<file path="src/rtl/codec_init_sequencer.sv">
// Codec power-up register sequencer.
// Waits for the codec supply to settle, then writes a fixed 10-entry register
// table through an external I2C byte master. Each write that is NACKed is
// retried up to MAX_RETRY times before the sequence stops in ERROR.
// A start pulse in DONE or ERROR replays the table without the power-up wait.
module codec_init_sequencer #(
  parameter int         STARTUP_CYCLES = 50000,
  parameter int         GAP_CYCLES     = 256,
  parameter int         MAX_RETRY      = 3,
  parameter logic [6:0] DEV_ADDR       = 7'h1A
) (
  input  logic        clk_clk,
  input  logic        reset_reset_n,
  input  logic        start,
  output logic        i2c_req,
  output logic [6:0]  i2c_addr,
  output logic [15:0] i2c_data,
  input  logic        i2c_done,
  input  logic        i2c_nack,
  output logic        busy,
  output logic        init_done,
  output logic        init_error,
  output logic [3:0]  err_index
);

  // One counter serves both the power-up wait and the inter-transaction gap.
  localparam int CNT_MAX = (STARTUP_CYCLES > GAP_CYCLES) ? STARTUP_CYCLES : GAP_CYCLES;
  localparam int CW      = $clog2(CNT_MAX + 2);
  localparam int RW      = $clog2(MAX_RETRY + 2);

  localparam logic [CW-1:0] STARTUP_LAST = CW'(STARTUP_CYCLES - 1);
  localparam logic [CW-1:0] GAP_LAST     = CW'(GAP_CYCLES - 1);
  localparam logic [RW-1:0] RETRY_LIMIT  = RW'(MAX_RETRY);
  localparam logic [3:0]    LAST_INDEX   = 4'd9;

  typedef enum logic [2:0] {
    WAIT_PWR = 3'd0,
    LOAD     = 3'd1,
    REQ      = 3'd2,
    CHECK    = 3'd3,
    GAP      = 3'd4,
    DONE     = 3'd5,
    ERROR    = 3'd6
  } state_t;

  state_t          state_r;
  state_t          state_s;
  logic [CW-1:0]   cnt_r;
  logic [3:0]      index_r;
  logic [RW-1:0]   retry_r;
  logic            nack_r;
  logic [15:0]     data_r;
  logic [3:0]      err_index_r;
  logic            req_r;
  logic            busy_r;
  logic            done_r;
  logic            error_r;
  logic            req_s;
  logic            busy_s;
  logic            done_s;
  logic            error_s;

  // Codec register table: {reg_addr[6:0], reg_data[8:0]}.
  function automatic logic [15:0] table_word(input logic [3:0] idx);
    logic [15:0] word;
    case (idx)
      4'd0:    word = 16'h1E00;  // reset
      4'd1:    word = 16'h0017;
      4'd2:    word = 16'h0217;
      4'd3:    word = 16'h0479;
      4'd4:    word = 16'h0679;
      4'd5:    word = 16'h0812;  // DAC select
      4'd6:    word = 16'h0A00;
      4'd7:    word = 16'h0C00;
      4'd8:    word = 16'h0E42;  // codec master, I2S, 16-bit
      4'd9:    word = 16'h1201;  // active
      default: word = 16'h0000;
    endcase
    return word;
  endfunction

  // State register.
  always_ff @(posedge clk_clk or negedge reset_reset_n) begin
    if (!reset_reset_n) begin
      state_r <= WAIT_PWR;
    end else begin
      state_r <= state_s;
    end
  end

  // Next-state logic; start only matters once the sequence has finished.
  always_comb begin
    state_s = state_r;
    case (state_r)
      WAIT_PWR: begin
        if (cnt_r == STARTUP_LAST) state_s = LOAD;
        else                       state_s = WAIT_PWR;
      end
      LOAD: state_s = REQ;
      REQ: begin
        if (i2c_done) state_s = CHECK;
        else          state_s = REQ;
      end
      CHECK: begin
        if (!nack_r) begin
          if (index_r == LAST_INDEX) state_s = DONE;
          else                       state_s = GAP;
        end else begin
          if (retry_r < RETRY_LIMIT) state_s = GAP;
          else                       state_s = ERROR;
        end
      end
      GAP: begin
        if (cnt_r == GAP_LAST) state_s = LOAD;
        else                   state_s = GAP;
      end
      DONE: begin
        if (start) state_s = LOAD;
        else       state_s = DONE;
      end
      ERROR: begin
        if (start) state_s = LOAD;
        else       state_s = ERROR;
      end
      default: state_s = WAIT_PWR;
    endcase
  end

  // Output decode from the next state so the registered outputs track the state.
  always_comb begin
    req_s   = 1'b0;
    busy_s  = 1'b1;
    done_s  = 1'b0;
    error_s = 1'b0;
    case (state_s)
      REQ:     req_s   = 1'b1;
      DONE: begin
        busy_s = 1'b0;
        done_s = 1'b1;
      end
      ERROR: begin
        busy_s  = 1'b0;
        error_s = 1'b1;
      end
      default: begin
        req_s   = 1'b0;
        busy_s  = 1'b1;
        done_s  = 1'b0;
        error_s = 1'b0;
      end
    endcase
  end

  // Output registers; reset values apply asynchronously.
  always_ff @(posedge clk_clk or negedge reset_reset_n) begin
    if (!reset_reset_n) begin
      req_r   <= 1'b0;
      busy_r  <= 1'b1;
      done_r  <= 1'b0;
      error_r <= 1'b0;
    end else begin
      req_r   <= req_s;
      busy_r  <= busy_s;
      done_r  <= done_s;
      error_r <= error_s;
    end
  end

  // Wait counter: restarts on every state change, advances only while timing.
  always_ff @(posedge clk_clk or negedge reset_reset_n) begin
    if (!reset_reset_n) begin
      cnt_r <= '0;
    end else if (state_s != state_r) begin
      cnt_r <= '0;
    end else if ((state_r == WAIT_PWR) || (state_r == GAP)) begin
      cnt_r <= cnt_r + CW'(1'b1);
    end else begin
      cnt_r <= cnt_r;
    end
  end

  // Sequencing datapath: table index, retry count, NACK latch, data and error index.
  always_ff @(posedge clk_clk or negedge reset_reset_n) begin
    if (!reset_reset_n) begin
      index_r     <= 4'd0;
      retry_r     <= '0;
      nack_r      <= 1'b0;
      data_r      <= 16'h0000;
      err_index_r <= 4'd0;
    end else begin
      case (state_r)
        LOAD: data_r <= table_word(index_r);
        REQ: begin
          if (i2c_done) nack_r <= i2c_nack;
        end
        CHECK: begin
          if (!nack_r) begin
            retry_r <= '0;
            if (index_r != LAST_INDEX) index_r <= index_r + 4'd1;
          end else if (retry_r < RETRY_LIMIT) begin
            retry_r <= retry_r + RW'(1'b1);
          end else begin
            err_index_r <= index_r;
          end
        end
        DONE, ERROR: begin
          if (start) begin
            index_r     <= 4'd0;
            retry_r     <= '0;
            err_index_r <= 4'd0;
          end
        end
        default: begin
          index_r <= index_r;
        end
      endcase
    end
  end

  assign i2c_req    = req_r;
  assign i2c_addr   = DEV_ADDR;
  assign i2c_data   = data_r;
  assign busy       = busy_r;
  assign init_done  = done_r;
  assign init_error = error_r;
  assign err_index  = err_index_r;

endmodule

</file>
<file path="config.mk">
export PLATFORM = asap7
export DESIGN_NAME = codec_init_sequencer
export DESIGN_NICKNAME = d
export VERILOG_FILES = /design/src/rtl/codec_init_sequencer.sv
export SDC_FILE = /design/constraint.sdc
export NUM_CORES = 1
export LEC_CHECK = 0
export ABC_AREA = 0
export BUFFER_PORTS_ARGS = -buffer_cell BUFx2_ASAP7_75t_R
export CAP_MARGIN = 10
export CELL_PAD_IN_SITES_DETAIL_PLACEMENT = 0
export CELL_PAD_IN_SITES_GLOBAL_PLACEMENT = 2
export CORE_UTILIZATION = 42
export CORNER = TC
export CTS_CLUSTER_DIAMETER = 20
export DETAILED_ROUTE_END_ITERATION = 12
export PLACE_DENSITY_LB_ADDON = 0.12
export SYNTH_ARGS = -nofsm -noshare
export SYNTH_HDL_FRONTEND = slang
export SYNTH_SLANG_ARGS = --single-unit
</file>
<file path="constraint.sdc">
# times in ps, capacitances in fF
create_clock -name clk_clk -period 620 [get_ports clk_clk]
set_clock_uncertainty 5 [all_clocks]
set_input_delay 93 -clock clk_clk [delete_from_list [all_inputs] [get_ports clk_clk]]
set_output_delay 93 -clock clk_clk [all_outputs]
set_load 1 [all_outputs]
</file>
==> flow_summary.yaml, run 1 <==
run_status:
  run_status: "complete, no violations"
routing:
  num_vias: 2551
  vias_per_cell: 6.35
  ant_nets: 0
  dr.pass1.iters: 2
  dr.first_iter.drc_count: 82
  wl_um: 666
  drc: 0
  wl_per_cell_um: 1.66
sta:
  finalHoldViolCount: 0
  period_needed_ps: 378
  finalSetupTns_ps: 0
  relSlewSlack_pct: 36.7
  hold_slack_ps: 43.9
  worst_pin_slew_ps: 202
  finalCritPeriodShare_pct: 61.0
  setup_viol: 0
  max_freq_mhz: 2640
  drv_slew: 0
  rsz0062_at_grt: "false"
layout:
  fin_nets: 336
  fin_util_pct: 48.0
  area_delta_synth_final_pct: 12.8
  final_layout_size_suffix_gt1_share_pct: 24.7
  antenna_cells: 0
  layoutNonFillerInstCount: 402
  nFillCells: 514
logic_synthesis:
  synth_top_area_share_pct: 44.6
  ys.flop_type: "DFFASRHQNx1"
  netlist_instances: 270
  ys_warn_count: 1
  synthArstFlopShare_pct: 100
  syn_avg_cell_area_um2: 0.142
  syn_area_um2: 38.3
  synth_top_area_cell: "DFFASRHQNx1"
  synth_cell_types: 33
  yosys_register_bits: 45
  synth_seq_area_share_pct: 44.6
  synth.top_cells.by_area: "DFFASRHQNx1, AND3x1, BUFx2, AO21x1, OR3x1"
clocking:
  htreeDepth: 2
  clock_latency_ps: 56
  clockBufferDepth: 2
  cts_root_buffer: "BUFx2"
  postCtsSetupBuffers: 0
  cts_made_buffers: 5
  holdBufCountCts: 0
  clock-sinks: 45
  clkTransAtPathRegs_ps: 41
  ctsResizeCount: 0
  cts_tree: "built"
floorplan:
  die_y_um: 11.5
  die_area_um2: 133
  coreArea_um2: 89.8
  die_x_um: 11.5
  start_util_pct: 42.6
  rows: 35
  io_pins: 36
global_routing:
  overflow: 0
  grt_max_degree: 46
  grtUsageTotal_pct: 6.20
  grt_pass1_vias: 2337
  grt_pass1_wl_mm: 1.10
placement:
  dp_hpwl_um: 472
  dp.cells: 394
  portBuffers: 23
  gp_congestion: 0.539
power_and_ir_drop:
  seqPwrFrac_pct: 47.8
  power_leakage_nw: 36.3
  p_per_area_nw_per_um2: 2480
  clkPwrFrac_pct: 47.4
  switchingPower_w: 0.0000319
  switching_share_pct: 29.9
  p_int_w: 0.0000748
  combPwrFrac_pct: 4.8
  vdd.ir_drop.worst_uv: 917
flow_run:
  cap_violations: 0
setup_path:
  rr_endpoint: "cnt_r[5]"
  cp_max_fo: 16
  crit_required_ps: 653
  r2r_cells: 6
  crit_type: "flip-flop to flip-flop"
  cp-startpoint: "state_r[0]"
  reg2reg_setup_slack_ps: 242
  critical_path.endpoint: "cnt_r[5]"
  r2r_start: "state_r[0]"
  cp-end-kind: "flip-flop"
  start_kind: "flip-flop"
  arrival_ps: 411
min_path:
  whs_path_depth: 2
  min_path_type: "primary input to flip-flop"
  hp-start: "i2c_nack"
[stage by stage]
step | instance area, µm² | power (W) | setup WS (ps)
finish | 43.1 | 0.000107 | 242
floorplan | 40.7 | 0.0000571 | 318
global route | 43.1 | 0.000111 | 234
CTS | 43.1 | 0.000108 | 244
detailed placement | 42.3 | 0.0000581 | 250
global placement | 42.3 | 0.0000581 | 255
[worst max-delay path, stage by stage, from the launching register on]
cell,delay [ps]
DFFASRHQNx1,107
INVx1,47
OR3x1,45
OA211x2,37
OA211x2,41
NOR2x2,41
AND3x1,36
[flip-flops by register name, summed over array words and instances, names as in the netlist]
signal      flops
busy            1
nack_r          1
retry_r         3
index_r         4
init_error      1
cnt_r          16
err_index       4
init_done       1
i2c_req         1
i2c_data       10
state_r         3
[cell usage in the layout (no fill, tap or decap)]
| master | n |
|---|---|
| AO21x1 | 17 |
| OR5x1 | 1 |
| INVx1 | 31 |
| NOR2x2 | 1 |
| XOR2x2 | 8 |
| NOR3x1 | 1 |
| INVx2 | 1 |
| OR4x2 | 1 |
| AOI21x1 | 5 |
| AND2x4 | 9 |
| OR3x1 | 16 |
| OR2x2 | 4 |
| XNOR2x2 | 4 |
| NAND2x1 | 15 |
| TIEHIx1 | 48 |
| AOI22x1 | 1 |
| AND3x4 | 2 |
| AO32x1 | 1 |
| OA21x2 | 9 |
| AND2x2 | 6 |
| INVx3 | 1 |
| OAI21x1 | 9 |
| BUFx10 | 2 |
| DFFASRHQNx1 | 45 |
| AND5x1 | 6 |
| NOR2x1 | 7 |
| OR4x1 | 8 |
| TIELOx1 | 9 |
| BUFx2 | 29 |
| AND4x1 | 9 |
| AND3x1 | 21 |
| OA211x2 | 5 |
[layout make-up]
| cell class | instances | area, µm² | area share [%] |
|---|---|---|---|
| Timing Repair Buffer | 23 | 1.68 | 3.89 |
| Sequential cell | 45 | 17.1 | 39.5 |
| Multi-Input combinational cell | 166 | 17.5 | 40.7 |
| Tie cell | 57 | 2.49 | 5.78 |
| Clock buffer | 8 | 0.846 | 1.96 |
| Inverter | 33 | 1.49 | 3.45 |
| Tap cell | 70 | 2.04 | 4.73 |
[cells in the mapped netlist (all sizes together), types with 4 or more instances]
cell type / n
AOI21: 5
XNOR2: 4
OA211: 5
OAI21: 9
INV: 33
NOR2: 8
AO21: 17
DFFASRHQN: 45
NAND2: 15
OR4: 9
AND5: 6
XOR2: 8
OA21: 9
AND4: 9
OR2: 4
AND2: 15
BUF: 24
AND3: 23
OR3: 16
[cell families (layout without fill, tap and decap cells)]
logic type             count (synthesis)  count (layout)  share of synthesized area [%]
flip-flops                            45              45                           44.6
other                                  2              57                          0.229
AO/OA/AOI/OAI                         47              47                           12.8
AND/OR/NAND/NOR                      107             107                           28.0
XOR/XNOR                              12              12                           5.03
buffers and inverters                 57              64                           9.34
[power groups by stage]
stage / combinational (W) / clock (W) / sequential, W
after floorplan: 0.00000396 / 0 / 0.0000531
after global placement: 0.00000498 / 0 / 0.0000531
after detailed placement: 0.00000500 / 0 / 0.0000531
after CTS: 0.00000500 / 0.0000518 / 0.0000511
after global routing: 0.00000567 / 0.0000540 / 0.0000510
final: 0.00000508 / 0.0000506 / 0.0000511
[worst min path at each step]
stage                  to  slack, ps
2_1_floorplan  retry_r[1]         49
3_3_place_gp   retry_r[1]         51
3_5_place_dp   retry_r[1]         51
4_1_cts            nack_r         42
5_1_grt            nack_r         40
6_report           nack_r         44
[metal layers]
metal	vias to the layer above	GRT usage (%)	wire length, µm
M7	-	0	0
M6	0	0	0
M1	967	-	-
M3	126	10.6	291
M2	1443	16.4	296
M4	15	2.11	63
M5	0	1.54	14
No activity file was read; power rests on OpenSTA's default activity.
==> run 2, diff against run 1 <==
--- a/config.mk
+++ b/config.mk
@@ -10,7 +10,7 @@
 export CAP_MARGIN = 10
 export CELL_PAD_IN_SITES_DETAIL_PLACEMENT = 0
 export CELL_PAD_IN_SITES_GLOBAL_PLACEMENT = 2
-export CORE_UTILIZATION = 42
+export CORE_UTILIZATION = 39
 export CORNER = TC
 export CTS_CLUSTER_DIAMETER = 20
 export DETAILED_ROUTE_END_ITERATION = 12
==> constraint.sdc (replaced) <==
# times in ps, capacitances in fF
create_clock -name clk_clk -period 355 [get_ports clk_clk]
set_clock_uncertainty 5 [all_clocks]
set_input_delay 53.25 -clock clk_clk [delete_from_list [all_inputs] [get_ports clk_clk]]
set_output_delay 53.25 -clock clk_clk [all_outputs]
set_load 1 [all_outputs]
==> run 2 against run 1 <==
Setup slack got worse by 220 ps. Flip-flop and latch count unchanged. Critical path depth increased by 1. Final area increased by 1.9%. Utilization decreased by 2.0 points. Clock power increased by 39%. Via count decreased by 0.63%. Wire length decreased by 0.60%. Sequential share of layout area decreased by 0.75 points. Worst hold slack got worse by 43 ps.
==> flow_summary.yaml, run 2 (synthesis gave the netlist of run 1 again) <==
power_and_ir_drop:
  power_leakage_nw: 38.1
  p_per_area_nw_per_um2: 3830
  vdd.ir_drop.worst_uv: 1620
setup_path:
  path_cells: "INVx3, BUFx3, AND2x2, AND5x1, OR4x2, NOR2x2, AND3x4"
  arrival_ps: 372
  cpPeakStageDelay_ps: 97
  crit_required_ps: 394
  crit_slowest_cell: "DFFASRHQNx1"
  critPathBufInv: 2
  start_kind: "flip-flop"
  cp_max_fo: 16
  cp-end-kind: "flip-flop"
  critPathTopFamily: "simple AND/OR/NAND/NOR gates"
  crit_type: "flip-flop to flip-flop"
routing:
  num_vias: 2535
  wl_um: 662
  wl_per_cell_um: 1.60
  dr.first_iter.drc_count: 27
  drc: 0
  vias_per_cell: 6.11
  dr.pass1.iters: 2
  ant_nets: 0
clocking:
  ctsResizeCount: 0
  postCtsSetupBuffers: 0
  holdBufCountCts: 0
  clockBufferDepth: 2
  clock-sinks: 45
  clock_latency_ps: 56
  cts_root_buffer: "BUFx2"
  clkTransAtPathRegs_ps: 40
  htreeDepth: 2
  cts_made_buffers: 5
  cts_tree: "built"
sta:
  drv_slew: 0
  finalCritPeriodShare_pct: 93.8
  setup_slack_ps: 21.9
  max_freq_mhz: 3000
  finalHoldViolCount: 0
  finalSetupTns_ps: 0
  rsz0062_at_grt: "false"
  period_needed_ps: 333
  relSlewSlack_pct: 63.1
  setup_viol: 0
  worst_pin_slew_ps: 118
placement:
  dp_slack_ps: 25.5
  placed_area_um2: 43.4
  portBuffers: 23
  dp_hpwl_um: 503
  gp_congestion: 0.549
layout:
  final_common_cell: "TIEHIx1"
  layout_common_cells: "TIEHIx1, DFFASRHQNx1, INVx1, BUFx2, AND3x1"
  fin_nets: 347
  largest_register_ffs: 16
  final_layout_size_suffix_gt1_share_pct: 27.1
  final_cell_area_um2: 44.0
  top_register: "cnt_r"
  antenna_cells: 0
  area_delta_synth_final_pct: 14.9
global_routing:
  grt_max_degree: 26
  grt_pass1_wl_mm: 1.14
  grtUsageTotal_pct: 6.23
  grt_pass1_vias: 2432
  overflow: 0
run_status:
  run_status: "complete, no violations"
floorplan:
  start_util_pct: 40.0
  coreArea_um2: 95.5
  rows: 36
  die_area_um2: 142
  die_y_um: 11.9
  io_pins: 36
  die_x_um: 11.9
flow_run:
  cap_violations: 0
min_path:
  min_path_type: "primary input to async pin"
-- run 2: worst register-to-register path, stage delays in order, from the launching register on --
cell and delay [ps]:
DFFASRHQNx1 97, INVx3 14, BUFx3 29, AND2x2 25
AND5x1 21, OR4x2 47, NOR2x2 41, AND3x4 43
-- run 2: cell type report --
type | instances | area (µm²)
fillers | 570 | 51.6
multi-input cells | 166 | 17.5
clock inverters | 1 | 0.0875
well taps | 72 | 2.10
repair buffers | 34 | 2.70
tie cells | 57 | 2.49
inverters | 33 | 1.49
flip-flops and latches | 45 | 17.1
clock buffers | 7 | 0.510
-- run 2: final timing paths --
kind / start / end / slack [ps] / cells past startpoint
max in group asynchronous: reset_reset_n / cnt_r[8] / 267 / 2
min in group clk_clk: i2c_nack / nack_r / 5 / 2
max: state_r[2] / cnt_r[12] / 22 / 7
min: reset_reset_n / i2c_data[9] / 1 / 1
min reg2reg: retry_r[1] / retry_r[1] / 48 / 1
max reg2reg: state_r[2] / cnt_r[12] / 22 / 7
-- run 2: where the power goes --
part	switching, W	internal [W]	total, W
Clock	0.0000488	0.0000213	0.0000701
Sequential	0	0.0000891	0.0000891
Combinational	0.00000802	0.00000127	0.00000931
Total	0.0000568	0.000112	0.000169
-- run 2: layer usage --
metal	wire length, µm	up-vias	share of wire (%)	track usage, %
M7	0	-	0	0
M6	0	0	0	0
M5	17	0	2.6	1.65
M4	56	16	8.5	2.17
M3	280	116	42	10.8
M2	307	1414	46	16.2
M1	-	989	-	-
-- run 2: metrics by stage --
stage	hold WS [ps]	std cells	util (%)	power, W
after floorplan	21.6	325	-	0.0000997
after global placement	51.3	407	45.4	0.000102
after detailed placement	51.6	407	45.4	0.000102
after CTS	0.998	415	46.0	0.000170
after global routing	2.84	415	46.0	0.000175
final	1.21	415	46.0	0.000169
==> run 3, diff against run 2 <==
==> constraint.sdc (replaced) <==
# times in ps, capacitances in fF
create_clock -name clk_clk -period 360 [get_ports clk_clk]
set_clock_uncertainty 5 [all_clocks]
set_input_delay 54 -clock clk_clk [delete_from_list [all_inputs] [get_ports clk_clk]]
set_output_delay 54 -clock clk_clk [all_outputs]
set_load 1 [all_outputs]
==> run 3 against run 2 <==
Worst hold slack better by 5.3 ps. Non-clock buffer count is 1 lower. Utilization is 0.29 points higher. Clock-buffer cell count is 1 higher. Sequential power is 1% lower. Final cell count is 0.24% lower. Setup slack worse by 0.60 ps. Sequential share of layout area is 0.24 points lower. Global-route usage is 0.34 points lower. Combinational power is 0.4% higher. Die area stayed put. Critical endpoint is now cnt_r[14]. Largest cell class unchanged. Largest power group is now the clock network.
==> flow_summary.yaml, run 3 (synthesis gave the netlist of run 1 again) <==
layout:
  antenna_cells: 0
  top_register: "cnt_r"
  final_common_cell: "TIEHIx1"
  nFillCells: 549
  layout_common_cells: "TIEHIx1, DFFASRHQNx1, INVx1, BUFx2, AND3x1"
  final_layout_size_suffix_gt1_share_pct: 26.9
  final-seq-area_um2: 17.1
  area_delta_synth_final_pct: 15.7
  fin_nets: 346
  largest_register_ffs: 16
  multi_input_area_um2: 17.5
setup_path:
  crit_slowest_cell: "DFFASRHQNx1"
  critPathTopFamily: "simple AND/OR/NAND/NOR gates"
  cp-end-kind: "flip-flop"
  start_kind: "flip-flop"
  crit_required_ps: 395
  path_cells: "INVx1, OR3x1, OA211x2, OA211x2, NOR2x2, AND3x4"
  crit_type: "flip-flop to flip-flop"
  cpPeakStageDelay_ps: 81
  arrival_ps: 374
  critPathBufInv: 1
  cpMostUsedCell: "OA211x2"
  cp_max_fo: 16
power_and_ir_drop:
  clkPwrFrac_pct: 48.3
  power_leakage_nw: 38.5
  p_per_area_nw_per_um2: 4250
  switching_share_pct: 29.0
  vdd.ir_drop.worst_uv: 1750
  switchingPower_w: 0.0000545
  p_int_w: 0.000134
  seqPwrFrac_pct: 46.7
  combPwrFrac_pct: 5.0
sta:
  setup_viol: 0
  relSlewSlack_pct: 62.5
  finalHoldViolCount: 0
  period_needed_ps: 339
  worst_pin_slew_ps: 120
  finalCritPeriodShare_pct: 94.1
  drv_slew: 0
  max_freq_mhz: 2950
  finalSetupTns_ps: 0
  hold_slack_ps: 6.55
  rsz0062_at_grt: "false"
clocking:
  clockBufferDepth: 2
  htreeDepth: 2
  clkTransAtPathRegs_ps: 40
  ctsResizeCount: 0
  clock-sinks: 45
  cts_made_buffers: 5
  postCtsSetupBuffers: 0
  cts_tree: "built"
  clock_latency_ps: 55
  cts_root_buffer: "BUFx2"
floorplan:
  rows: 36
  coreArea_um2: 95.5
  die_y_um: 11.9
  io_pins: 36
  die_x_um: 11.9
  die_area_um2: 142
  start_util_pct: 40.0
routing:
  dr.first_iter.drc_count: 43
  wl_per_cell_um: 1.55
  drc: 0
  wl_um: 642
  ant_nets: 0
  num_vias: 2500
  dr.pass1.iters: 4
  vias_per_cell: 6.04
min_path:
  min_path_type: "primary input to flip-flop"
global_routing:
  grt_pass1_vias: 2296
  grt_pass1_wl_mm: 1.08
  grt_max_degree: 26
  overflow: 0
  grtUsageTotal_pct: 5.89
placement:
  dp_hpwl_um: 486
  gp_congestion: 0.530
  portBuffers: 23
run_status:
  run_status: "complete, no violations"
flow_run:
  cap_violations: 0
run 3: changes by cell type in the layout (fill, tap and decap cells not counted), sizes merged:
cell,previous run,this run
INV,34,33
run 3: power by group through the flow:
| stage | Sequential, W | Combinational, W | Clock [W] |
|---|---|---|---|
| final | 0.0000879 | 0.00000935 | 0.0000909 |
| after global placement | 0.0000915 | 0.00000908 | 0 |
| after CTS | 0.0000879 | 0.00000910 | 0.0000937 |
| after detailed placement | 0.0000915 | 0.00000908 | 0 |
| after global routing | 0.0000879 | 0.0000104 | 0.0000983 |
| after floorplan | 0.0000915 | 0.00000681 | 0 |
run 3: timing repair:
action | CTS | global route
endpoints found under the setup margin | 0 | 0
hold buffers | 0 | 1
hold endpoints to repair | 0 | 1
run 3: cell type report:
class,instances,area share [%]
multi-input combinational,166,39.6
tie,57,5.63
clock buffer,8,2.08
inverter,33,3.36
sequential,45,38.6
tap,72,4.74
timing repair buffer,33,6.00
run 3: final timing paths:
kind,slack (ps),to,start,depth (start not counted)
worst max-delay path,21,cnt_r[14],state_r[0],6
worst max register to register,21,cnt_r[14],state_r[0],6
min in group asynchronous,17,i2c_data[9],reset_reset_n,2
worst min register to register,49,retry_r[1],retry_r[1],1
max in group asynchronous,255,cnt_r[8],reset_reset_n,3
worst min-delay path,7,nack_r,i2c_nack,2
run 3: worst register-to-register path, delay by kind of cell (launching register included):
| family | cells | stage delay, ps |
|---|---|---|
| AND/OR/NAND/NOR | 3 | 125 |
| buffers and inverters | 1 | 36 |
| flip-flops | 1 | 81 |
| AO/OA/AOI/OAI | 2 | 77 |
run 3: through the flow:
stage               util, %  std cells  power (W)  area [µm²]  worst slack, ps
CTS                    46.2        413   0.000191        44.2             21.0
global placement       45.3        405   0.000101        43.3             32.5
floorplan                 -        325  0.0000983        40.7             57.7
global route           46.3        414   0.000197        44.3             9.82
detailed placement     45.3        405   0.000101        43.3             28.7
finish                 46.3        414   0.000188        44.3             21.3
run 3: layer usage:
layer,up-vias,track usage [%],wire [µm]
M1,987,-,-
M2,1384,15.2,297
M3,112,10.2,272
M4,17,2.08,54
M5,0,1.65,17
M6,0,0,0
M7,-,0,0
